===== src/rtl/mc_datapath_pkg.sv =====
// Shared encodings for the multicycle datapath:
// opcodes, ALU operations and B-operand selects.
package mc_datapath_pkg;

  localparam int DATA_W = 8;

  typedef enum logic [1:0] {
    OP_ADD   = 2'b00,
    OP_SUB   = 2'b01,
    OP_LOAD  = 2'b10,
    OP_STORE = 2'b11
  } opcode_e;

  typedef enum logic [2:0] {
    ALU_ADD  = 3'b000,
    ALU_SUB  = 3'b001,
    ALU_AND  = 3'b010,
    ALU_OR   = 3'b011,
    ALU_XOR  = 3'b100,
    ALU_NOT  = 3'b101,
    ALU_SHL  = 3'b110,
    ALU_PASS = 3'b111
  } aluop_e;

  typedef enum logic [2:0] {
    SELB_REG  = 3'b000,
    SELB_ONE  = 3'b001,
    SELB_SEXT = 3'b010,
    SELB_ZEXT = 3'b011
  } selb_e;

endpackage


===== src/rtl/mc_alu.sv =====
// Combinational ALU with its own A/B operand muxes.
// Arithmetic wraps mod 2^DATA_W; carry is dropped.
module mc_alu
  import mc_datapath_pkg::*;
(
  input  logic [2:0]        op,
  input  logic              sel_a,
  input  logic [2:0]        sel_b,
  input  logic [DATA_W-1:0] pc,
  input  logic [DATA_W-1:0] a,
  input  logic [DATA_W-1:0] b,
  input  logic [3:0]        imm,
  output logic [DATA_W-1:0] y
);

  logic [DATA_W-1:0] opa;
  logic [DATA_W-1:0] opb;

  assign opa = sel_a ? a : pc;

  always_comb begin
    opb = '0;
    case (sel_b)
      SELB_REG:  opb = b;
      SELB_ONE:  opb = DATA_W'(1);
      SELB_SEXT: opb = {{(DATA_W-4){imm[3]}}, imm};
      SELB_ZEXT: opb = {{(DATA_W-4){1'b0}}, imm};
      default:   opb = '0;
    endcase
  end

  always_comb begin
    y = '0;
    case (op)
      ALU_ADD:  y = opa + opb;
      ALU_SUB:  y = opa - opb;
      ALU_AND:  y = opa & opb;
      ALU_OR:   y = opa | opb;
      ALU_XOR:  y = opa ^ opb;
      ALU_NOT:  y = ~opa;
      ALU_SHL:  y = {opa[DATA_W-2:0], 1'b0};
      ALU_PASS: y = opb;
      default:  y = '0;
    endcase
  end

endmodule


===== src/rtl/mc_datapath.sv =====
// Multicycle datapath: PC/IR/MDR/A/B/ALUout, 4x8 register
// file and memory muxes, steered by FSM strobes each cycle.
module mc_datapath #(
  parameter int                DATA_W   = mc_datapath_pkg::DATA_W,
  parameter int                NREG     = 4,
  parameter logic [DATA_W-1:0] PC_RESET = '0
) (
  input  logic              clock,
  input  logic              reset,
  input  logic              RFWrite,
  input  logic              MemWrite,
  input  logic              MemRead,
  input  logic              PCWrite,
  input  logic              IRload,
  input  logic              MDRload,
  input  logic              ABLD,
  input  logic              ALUoutLD,
  input  logic [2:0]        ALUop,
  input  logic              ALUA,
  input  logic [2:0]        ALU_B,
  input  logic              Addrsel,
  input  logic              RASel,
  input  logic              RegIn,
  output logic [DATA_W-1:0] IR,
  output logic [DATA_W-1:0] mem_addr,
  output logic [DATA_W-1:0] mem_wdata,
  input  logic [DATA_W-1:0] mem_rdata,
  output logic              mem_read,
  output logic              mem_write,
  output logic              zero,
  output logic [DATA_W-1:0] pc
);

  logic [DATA_W-1:0] mdr;
  logic [DATA_W-1:0] a;
  logic [DATA_W-1:0] b;
  logic [DATA_W-1:0] alu_out;
  logic [DATA_W-1:0] alu_y;
  logic [DATA_W-1:0] rf [NREG];
  logic [1:0]        ra;
  logic [1:0]        rb;
  logic [1:0]        wa;
  logic [DATA_W-1:0] wd;

  assign ra = RASel ? IR[1:0] : IR[5:4];
  assign rb = IR[3:2];
  assign wa = IR[5:4];
  assign wd = RegIn ? mdr : alu_out;

  assign mem_addr  = Addrsel ? b : pc;
  assign mem_wdata = a;
  assign mem_read  = MemRead;
  assign mem_write = MemWrite;

  mc_alu u_alu (
    .op    (ALUop),
    .sel_a (ALUA),
    .sel_b (ALU_B),
    .pc    (pc),
    .a     (a),
    .b     (b),
    .imm   (IR[3:0]),
    .y     (alu_y)
  );

  // Nonblocking reads give A/B the pre-write register values.
  always_ff @(posedge clock) begin
    if (reset) begin
      pc      <= PC_RESET;
      IR      <= '0;
      mdr     <= '0;
      a       <= '0;
      b       <= '0;
      alu_out <= '0;
      zero    <= 1'b1;
      for (int i = 0; i < NREG; i++) rf[i] <= '0;
    end else begin
      if (PCWrite)  pc  <= pc + DATA_W'(1);
      if (IRload)   IR  <= mem_rdata;
      if (MDRload)  mdr <= mem_rdata;
      if (ABLD) begin
        a <= rf[ra];
        b <= rf[rb];
      end
      if (ALUoutLD) begin
        alu_out <= alu_y;
        zero    <= (alu_y == '0);
      end
      if (RFWrite) rf[wa] <= wd;
    end
  end

endmodule


===== config.mk =====
export PLATFORM = asap7
export DESIGN_NAME = mc_datapath
export DESIGN_NICKNAME = d
export VERILOG_FILES = /design/src/rtl/mc_datapath_pkg.sv /design/src/rtl/mc_alu.sv /design/src/rtl/mc_datapath.sv
export SDC_FILE = /design/constraint.sdc
export NUM_CORES = 1
export LEC_CHECK = 0
export BUFFER_PORTS_ARGS = -buffer_cell BUFx2_ASAP7_75t_R
export CAP_MARGIN = 10
export CORE_AREA = 1.5 1.5 13.9 14.1
export CORNER = BC
export CTS_BUF_LIST = BUFx16f_ASAP7_75t_R
export CTS_CLUSTER_DIAMETER = 20
export CTS_CLUSTER_SIZE = 40
export DETAILED_ROUTE_END_ITERATION = 10
export DIE_AREA = 0 0 15.4 15.6
export PLACE_DENSITY_LB_ADDON = 0.3
export SYNTH_ARGS = -nofsm -noshare
export SYNTH_HDL_FRONTEND = slang
export SYNTH_HIERARCHICAL = 1
export SYNTH_MINIMUM_KEEP_SIZE = 0
export SYNTH_SLANG_ARGS = --single-unit

===== constraint.sdc =====
# times in ps, capacitances in fF
create_clock -name clock -period 490 [get_ports clock]
set_clock_uncertainty 15 [all_clocks]
set_input_delay 24.5 -clock clock [delete_from_list [all_inputs] [get_ports clock]]
set_output_delay 24.5 -clock clock [all_outputs]
set_load 5 [all_outputs]

# Yosys cells after proc, flatten, opt, wreduce, memory -nomap -nowiden
# Memories as Yosys holds them, arrays and structs flattened. A register that Yosys moved wholly into a read port is not among the register bits.
# Cells that the tools add are included.
# classes
magnitude_cmp,0
n_div,0
mul,0
n_eq_ne,10
mux,14
bitwise,4
n_reduce_logical,4
shift,0
n_addsub,3
# ops
operator,count
8-bit case mux with 8 select lines,1
8-bit 2-to-1 mux,4
8-bit case mux with 4 select lines,1
"3-bit by 2-bit == test with 1-bit output, second input constant",4
"3-bit == test, second input constant",4
"8-bit by 1-bit adder with 8-bit output, second input constant",1
8-bit adder,1
8-bit bitwise AND,1
8-bit logical NOT,1
8-bit inverter,1
8-bit bitwise OR,1
8-bit OR reduction,1
8-bit subtractor,1
8-bit XOR,1
"3-bit by 1-bit == test with 1-bit output, second input constant",2
3-bit logical NOT,2
1-bit 2-to-1 mux,6
2-bit 2-to-1 mux,2
# word_totals
mem_bits_ro,0
output_inout_bits,35
ramBits,32
memories,1
latchBits,0
ff_bits,33
in_bits,28
# mem_list
memory,depth,word_bits,read_ports,rd_clocked_by_memory_dff,wr,line,source
rf,4,8,2,2,4,mc_datapath.sv:39,logic [DATA_W-1:0] rf [NREG];

# Depth between registers and ports, before layout
# Gate-level depths: netlist of run 1.
# depth
ltp_word,5
ltp_mapped,20

# By module
# The synthesis of run 1 kept the hierarchy.
# by_module_without_submodules
module,seq_area_each_um2,n_inst,cells_each,area_each_um2
mc_datapath,23.620,1,479,60.420
mc_alu,0.000,1,206,21.622

# Worst setup path before layout of run 1
# Ideal clock, no wire load.
# synth_timing
path_type,reg-to-reg
from,reg IR[0]
to,reg zero
t_required_ps,460.1
n_path_buf,2
setup_slack_ps,71.4
setup_time_ps,14.9
arrival_ps,388.8
path_stages_with_launch,20
period_less_slack_ps,418.6
cell_sequence,DFFHQNx1 -> INVx1 -> OA211x2 -> BUFx6f -> NOR3x2 -> BUFx6f -> OR2x2 -> XNOR2x2 -> FAx1 -> INVx1 -> FAx1 -> INVx1 -> OA211x2 -> OA31x2 -> XNOR2x1 -> AO221x2 -> OR4x1 -> OA21x2 -> AO21x1 -> NAND2x1
# synth_between
elab_chain_len,4
word_cells_on_any_way,8
classes_between,add/sub: 2; mux: 2; bitwise: 3; reduce/logical: 1
# synth_rtl
item,line,source
start: declaration,mc_datapath.sv:24,"output logic [DATA_W-1:0] IR,"
start signal: assignment,mc_datapath.sv:79,if (IRload) IR <= mem_rdata;
8-bit case mux with 4 select lines (*),mc_alu.sv:23,case (sel_b)
8-bit subtractor / 8-bit adder (equally long branches),"mc_alu.sv:36, mc_alu.sv:35",
8-bit case mux with 8 select lines (*),mc_alu.sv:34,case (op)
named net alu_y[6],mc_datapath.sv:38,logic [DATA_W-1:0] alu_y;
8-bit logical NOT (*),mc_datapath.sv:87,zero <= (alu_y == '0);
end signal: assignment,mc_datapath.sv:87,
end: declaration,mc_datapath.sv:30,"output logic zero,"
# The timed path passes the listed nets; every way through them passes the cells marked *.
# A chain may end at the register's enable or synchronous reset.

# Worst setup path after layout of run 1
# layout_timing
from,reg b[0] (read register of rf)
to,reg zero
# layout_between
elab_chain_len,4
word_cells_on_any_way,8
classes_between,add/sub: 2; mux: 2; bitwise: 3; reduce/logical: 1
# layout_rtl
item,line,source
start: declaration,mc_datapath.sv:36,logic [DATA_W-1:0] b;
8-bit case mux with 4 select lines (*),mc_alu.sv:23,
8-bit subtractor / 8-bit adder (equally long branches),"mc_alu.sv:36, mc_alu.sv:35",
8-bit case mux with 8 select lines (*),mc_alu.sv:34,
named net alu_y[6],mc_datapath.sv:38,
8-bit logical NOT (*),mc_datapath.sv:87,
# Marked as above.

==> impl_metrics.yaml, run 1 <==
outcome:
  outcome: "completed"
yosys:
  syn_area_per_cell_um2: 0.120
  synth.cells.most_frequent: "INVx1 (94), DFFHQNx1 (81), OA211x2 (77)"
  synthTopCellsByArea: "DFFHQNx1 (29%), OA211x2 (11%), NAND2x1 (7.5%)"
  synth_ff_type: "DFFHQNx1"
  synth_nets: 716
  synth_cell_types: 41
  synth-seq-cells: 81
  ys_seq_area_frac: 0.288
  synth-warning-count: 33
  synth_top_area_share: 0.288
  synth_most_common_cell: "INVx1"
  yosys.area.top_type: "DFFHQNx1"
  syn-instance-count: 685
  netlist_area_um2: 82.0
  async_reset_ff_frac: 0
die:
  fp-row-count: 46
  die_area_um2: 240
  initial_core_util: 0.534
  chipHeight_um: 15.6
  core-area_um2: 154
  io_pins: 63
  die_w_um: 15.4
pwr:
  p_per_area_nw_per_um2: 9220
  ir_drop_uv: 2830
  p_leak_nw: 56.9
placement:
  place.gp.congestion: 0.567
  portBuffers: 58
  dp_hpwl_um: 1390
  pre_cts_ws_ps: 63.6
  placed_area_um2: 84.7
timing:
  finalWorstSetupSlack_ps: 55.7
  tightest_slew_ps: 123
  report.final.slew_viol_count: 0
  maxSlewHeadroom: 0.615
  finalSetupViolCount: 0
  rsz0062_at_grt: "no"
  finalSetupTns_ps: 0
  period_needed_ps: 434
  hold_violations: 0
  max_freq_mhz: 2300
  fin_crit_sh: 0.886
setup_path:
  path_class: "reg2reg"
  startpoint_type: "flop"
  r2r_end: "zero"
  cp.arrival_ps: 446
  r2r_setup_slack_ps: 56
  worstPathRequired_ps: 501
  crit_path_end_kind: "flop"
  worstRegToRegCells: 18
  r2r_start: "b[0]"
  worstPathMaxFanout: 12
detailed_routing:
  vias: 6209
  drc: 0
  ant_nets: 0
  wl_um: 1780
  dr.pass1.iters: 4
  vias_per_cell: 7.67
  routedWlPerCell_um: 2.20
  wl_m2_um: 689
  dr_wl_m4_um: 160
  wl_m3_um: 874
  drt_iter0_drc: 204
cts:
  cts_tree: "done"
  cts_root_buf: "BUFx16f"
  clockBufferDepth: 2
  postCtsSetupRepairBufs: 0
  cts_made_buffers: 9
  htreeDepth: 3
  cts.sinks: 81
  clk-insertion-delay-late_ps: 42
  clk_pin_slew_ps: 10
grt:
  track_usage: 0.0887
  grt_pass1_vias: 5680
  grt_start_max_net_pins: 39
  grt_overflow: 0
  grt_pass1_wl_um: 2810
min_path:
  min-delay-start: "mem_rdata[7]"
  hold_depth: 3
  hp-class: "in2reg"
  hold_end: "mdr[7]"
cells_and_area:
  areaGrowthSynthToFinish_pct: 8.49
  final_net_count: 743
  fillerInstances: 833
  n_antenna_cell: 0
  postLayoutCellArea_um2: 89.0
  drive_gt1_frac: 0.386
flow_run:
  maxCapViolCount: 0
==> placed cells by master (no fill, tap or decap), types with 2 or more instances in the layout <==
cell      Yosys  final
OA31x2        3      3
XNOR2x1       3      3
AND2x2       37     37
XOR2x2        2      2
AND4x1        5      5
AOI21x1      11     11
BUFx16f       0     11
NAND2x1      70     70
AOI221x1      7      7
OR2x2         7      7
AO22x1        4      4
OR4x1         6      6
AOI211x1     13     13
OAI21x1      22     22
OA211x2      77     77
OA21x2       41     41
DFFHQNx1     81     81
NOR2x1       19     19
INVx1        94     94
AO21x1       52     52
AND3x1       14     14
BUFx3         4      3
AO31x2        2      2
AO32x1        5      5
OR3x1        20     20
INVx2         4      8
FAx1          3      3
BUFx2        37     64
AO221x1       8      8
XNOR2x2      12     12
MAJx2         3      3
==> critical path, stage by stage, from the launching register on <==
cell	delay (ps)
DFFHQNx1	41
INVx1	10
OR3x1	20
OA211x2	35
NOR3x2	24
OR2x2	21
XNOR2x2	27
FAx1	20
INVx1	14
FAx1	17
INVx1	12
OA211x2	30
OA31x2	19
XNOR2x1	15
AO221x2	28
OR4x1	26
OA21x2	17
AO21x1	17
NAND2x1	8
==> routing by layer <==
layer,up-vias,track usage,part of all wire
M1,2414,-,-
M2,3400,0.198,0.39
M3,349,0.179,0.49
M4,40,0.0265,0.090
M5,6,0.0261,0.029
M6,0,0.000514,0
M7,-,0,0
==> cell type report <==
class                           count  area [um2]  area share
Clock buffer                       11        3.53      0.0396
Clock inverter                      5       0.306     0.00344
Inverter                           98        4.34      0.0488
Multi-Input combinational cell    455        49.6       0.557
Sequential cell                    81        23.6       0.265
Tap cell                           92        2.68      0.0301
Timing Repair Buffer               67        4.93      0.0554
==> state kept, by name (all words and copies together) (netlist names) <==
name / flops
IR: 8
alu_out: 8
b: 8
mdr: 8
mem_wdata: 8
pc: 8
rf: 32
zero: 1
==> kinds of logic after synthesis <==
kind of cell             after synthesis  synth area share
AO/OA/AOI/OAI                        249             0.357
AND/OR/NAND/NOR                      183             0.202
XOR/XNOR                              17            0.0338
buffers and inverters                149             0.108
flip-flops                            81             0.288
adder cells (fa/ha/maj)                6            0.0123
==> stage by stage <==
step | instances | hold slack [ps] | power (W) | utilization
6_report | 809 | 1.81 | 0.000820 | 0.580
3_3_place_gp | 787 | 24.5 | 0.000505 | 0.552
2_1_floorplan | 685 | 20.2 | 0.000484 | -
5_1_grt | 809 | 0.0129 | 0.000840 | 0.580
3_5_place_dp | 787 | 24.6 | 0.000507 | 0.552
4_1_cts | 808 | 1.48 | 0.000822 | 0.579
==> power breakdown <==
group	switching (W)	leakage [nW]	internal [W]
clock network	0.000111	3.77	0.000206
registers	0.0000158	13.1	0.000273
logic	0.000113	40.0	0.000102
total	0.000239	56.9	0.000581
==> repair_timing <==
action,in CTS,in global routing
gates resized for setup,0,0
hold buffers,5,1
endpoints found under the hold margin,5,4
==> how the worst max path moves through the flow <==
stage               startpoint   end  slack (ps)  depth (start not counted)
floorplan                IR[0]  zero          71                         19
global placement      ALUop[1]  zero          69                         19
detailed placement    ALUop[1]  zero          64                         19
CTS                       b[0]  zero          59                         18
global route              b[0]  zero          45                         18
finish                    b[0]  zero          56                         18
No activity file was read; power rests on OpenSTA's default activity.
==> run 2: changes to the inputs <==
Settings changed: BUFFER_PORTS_ARGS -buffer_cell BUFx2_ASAP7_75t_R to -buffer_cell BUFx4_ASAP7_75t_R.
==> impl_metrics.yaml, run 2 (synthesis gave the netlist of run 1 again) <==
outcome:
  outcome: "completed"
placement:
  dp_hpwl_um: 1370
  place.gp.congestion: 0.556
  pre_cts_ws_ps: 58.2
  dpl.cell_count: 786
  portBuffers: 58
  placed_area_um2: 86.3
timing:
  report.final.slew_viol_count: 0
  max_freq_mhz: 2310
  finalWorstSetupSlack_ps: 56.2
  maxSlewHeadroom: 0.620
  finalSetupTns_ps: 0
  period_needed_ps: 434
  fin_crit_sh: 0.885
  tightest_slew_ps: 122
  finalSetupViolCount: 0
  hold_violations: 0
  rsz0062_at_grt: "no"
cells_and_area:
  largest_register_ffs: 32
  layout_commonest_cell: "INVx1"
  top_register: "rf"
  final_net_count: 740
  drive_gt1_frac: 0.384
  postLayoutCellArea_um2: 90.7
  layout_common_cells: "INVx1 (94), DFFHQNx1 (81), OA211x2 (77)"
  fillerInstances: 797
  areaGrowthSynthToFinish_pct: 10.6
  n_antenna_cell: 0
  instances_no_fill: 806
die:
  initial_core_util: 0.534
  core-area_um2: 154
  die_area_um2: 240
  die_w_um: 15.4
  chipHeight_um: 15.6
  fp-row-count: 46
  io_pins: 63
grt:
  grt_start_max_net_pins: 62
  grt_overflow: 0
  track_usage: 0.0881
  grt_pass1_vias: 5547
  grt_pass1_wl_um: 2810
cts:
  postCtsSetupRepairBufs: 0
  cts_tree: "done"
  clk-insertion-delay-late_ps: 40
  clockBufferDepth: 2
  cts-hold-fix-buffers: 4
  cts_root_buf: "BUFx16f"
  clk_pin_slew_ps: 10
  cts_made_buffers: 9
  cts_resized: 0
  cts.sinks: 81
  htreeDepth: 3
min_path:
  hp-class: "in2reg"
setup_path:
  worstPathMaxFanout: 12
  crit_path_end_kind: "flop"
  path_class: "reg2reg"
  cp.arrival_ps: 443
  startpoint_type: "flop"
  worstPathRequired_ps: 499
detailed_routing:
  wl_um: 1770
  vias: 6165
  routedWlPerCell_um: 2.20
  ant_nets: 0
  wl_m2_um: 702
  dr.pass1.iters: 4
  wl_m3_um: 867
  drc: 0
  vias_per_cell: 7.65
  dr_wl_m4_um: 150
  drt_iter0_drc: 187
pwr:
  ir_drop_uv: 2890
  p_per_area_nw_per_um2: 9150
  p_leak_nw: 58.7
flow_run:
  maxCapViolCount: 0
run 2: cell type report:
class	instances	area [um2]	area share
repair buffers	64	6.39	0.0704
flip-flops and latches	81	23.6	0.260
clock buffers	11	3.53	0.0389
clock inverters	5	0.583	0.00643
multi-input cells	455	49.6	0.547
well taps	92	2.68	0.0296
inverters	98	4.34	0.0479
run 2: through the flow:
| step | total power [W] | utilization | hold WS, ps |
|---|---|---|---|
| 2_1_floorplan | 0.000484 | - | 20.2 |
| 3_3_place_gp | 0.000512 | 0.562 | 23.2 |
| 3_5_place_dp | 0.000514 | 0.562 | 23.1 |
| 4_1_cts | 0.000832 | 0.591 | 1.91 |
| 5_1_grt | 0.000849 | 0.591 | 2.49 |
| 6_report | 0.000830 | 0.591 | 2.73 |
run 2: path summary, 6_finish.rpt:
check                 from       end  slack (ps)  cells past startpoint
setup / recovery      b[0]      zero          56                     18
hold / removal     MDRload    mdr[5]           3                      2
setup reg to reg      b[0]      zero          56                     18
hold reg to reg   rf[3][6]  rf[3][6]          24                      1
run 2: worst max-delay path: stages (launching register included):
cell,delay (ps)
DFFHQNx1,40
INVx1,11
OR3x1,21
OA211x2,35
NOR3x2,24
OR2x2,22
XNOR2x2,27
FAx1,20
INVx1,13
FAx1,17
INVx1,13
OA211x2,30
OA31x2,19
XNOR2x1,14
AO221x2,27
OR4x1,26
OA21x2,17
AO21x1,17
NAND2x1,8
run 2: power breakdown:
part,total [W],internal (W),switching [W]
sequential,0.000289,0.000273,0.0000160
combinational,0.000221,0.000108,0.000112
clock,0.000320,0.000208,0.000112
total,0.000830,0.000589,0.000241
run 2: metal layers:
metal  vias up  part of all wire  GRT usage
M1        2408                 -          -
M2        3370              0.40      0.201
M3         337              0.49      0.179
M4          46             0.085     0.0245
M5           4             0.028     0.0219
M6           0                 0   0.000514
M7           -                 0          0
==> run 3: changes to the inputs <==
Settings changed: SLEW_MARGIN set to 20.
Clock period 490 ps to 522 ps, I/O delays scaled along.
==> impl_metrics.yaml, run 3 (synthesis gave the netlist of run 1 again) <==
cts:
  cts_root_buf: "BUFx16f"
  cts.sinks: 81
  cts_tree: "done"
  clockBufferDepth: 2
  htreeDepth: 3
  clk_pin_slew_ps: 9
  cts_resized: 0
  cts_made_buffers: 9
  clk-insertion-delay-late_ps: 39
grt:
  grt_pass1_wl_um: 2820
  grt_start_max_net_pins: 63
  grt_overflow: 0
  track_usage: 0.0886
  grt_pass1_vias: 5637
flow_run:
  maxCapViolCount: 0
cells_and_area:
  top_register: "rf"
  final_net_count: 740
  drive_gt1_frac: 0.380
  postLayoutCellArea_um2: 90.1
  n_antenna_cell: 0
  layout_commonest_cell: "INVx1"
  areaGrowthSynthToFinish_pct: 9.88
  layout_common_cells: "INVx1 (97), DFFHQNx1 (81), OA211x2 (77)"
  largest_register_ffs: 32
die:
  die_area_um2: 240
  core-area_um2: 154
  io_pins: 63
  die_w_um: 15.4
  fp-row-count: 46
  chipHeight_um: 15.6
  initial_core_util: 0.534
setup_path:
  critPathLaunch: "b[0]"
  worstPathMaxFanout: 12
  r2r_setup_slack_ps: 88
  worstRegToRegCells: 18
  crit_path_end_kind: "flop"
  r2r_start: "b[0]"
  worstPathRequired_ps: 531
  path_cells: "INVx1 > OR3x1 > OA211x2 > NOR3x2 > OR2x2 > XNOR2x2 > FAx1 > INVx1 > FAx1 > INVx1 > OA211x2 > OA31x2 > XNOR2x1 > AO221x2 > OR4x1 > OA21x2 > AO21x1 > NAND2x1"
  startpoint_type: "flop"
  crit_path_frequent_cell: "INVx1"
  cp.arrival_ps: 443
  cp_slowest_stage_delay_ps: 41
  slowest_stage: "DFFHQNx1"
  r2r_end: "zero"
  path_class: "reg2reg"
pwr:
  ir_drop_uv: 3370
  p_per_area_nw_per_um2: 8360
  p_total_w: 0.000754
  p_leak_nw: 58.2
detailed_routing:
  drt_iter0_drc: 184
  wl_um: 1760
  routedWlPerCell_um: 2.18
  drc: 0
  vias: 6202
  dr.pass1.iters: 4
  vias_per_cell: 7.69
  ant_nets: 0
timing:
  finalWorstSetupSlack_ps: 88.2
  tightest_slew_ps: 123
  hold_violations: 0
  fin_crit_sh: 0.831
  fin_hold_ws_ps: 5.82
  finalSetupViolCount: 0
  report.final.slew_viol_count: 0
  max_freq_mhz: 2310
  maxSlewHeadroom: 0.617
  finalSetupTns_ps: 0
  rsz0062_at_grt: "no"
  period_needed_ps: 434
placement:
  place.gp.congestion: 0.557
  placed_area_um2: 86.3
  portBuffers: 58
  pre_cts_ws_ps: 88.5
  dp_hpwl_um: 1360
outcome:
  outcome: "completed"
min_path:
  hold_end: "mdr[4]"
  min-delay-start: "MDRload"
  hold_depth: 2
  hp-class: "in2reg"
==> run 3: cell count changes in the layout (fill, tap and decap cells not counted), sizes merged <==
cell / before / now
BUF: 75 / 74
INV: 102 / 104
CKINVDC: 1 / 0
==> run 3: how the worst max path moves through the flow <==
stage / to / slack [ps] / cells past startpoint
after floorplan: zero / 103 / 19
after global placement: zero / 93 / 19
after detailed placement: zero / 88 / 19
after CTS: zero / 92 / 18
after global routing: zero / 73 / 18
final: zero / 88 / 18
==> run 3: cell type report <==
type,count,area [um2]
multi-input combinational,455,49.6
fill,789,63.4
clock buffer,10,3.21
inverter,98,4.34
timing repair buffer,64,6.39
sequential,81,23.6
tap,92,2.68
clock inverter,6,0.306
==> run 3: what timing repair did <==
item	CTS	global route
hold buffers	4	0
endpoints found under the hold margin	4	0
setup buffers	0	0
==> run 3: metrics by stage <==
step	utilization	std cells
finish	0.587	806
global route	0.587	806
CTS	0.587	806
detailed placement	0.562	786
global placement	0.562	786
floorplan	-	685
==> run 3: power by group <==
group	internal (W)	switching, W	total, W
clock	0.000176	0.0000981	0.000274
sequential	0.000257	0.0000149	0.000272
combinational	0.000102	0.000106	0.000207
total	0.000535	0.000219	0.000754
==> run 3: layer usage <==
layer,vias to the layer above,routed length [um],track usage
M6,0,0,0.000514
M4,39,164,0.0260
M3,412,866,0.180
M2,3339,684,0.199
M5,4,42,0.0234
M7,-,0,0
M1,2408,-,-
==> run 3: worst max-delay path: cells and delay by family (launching register included) <==
kind | cells | cell delay (ps)
xor+xnor | 2 | 41
flops | 1 | 41
compound gates | 6 | 145
fa+ha+maj | 2 | 38
simple gates | 5 | 100
buf+inv | 3 | 36
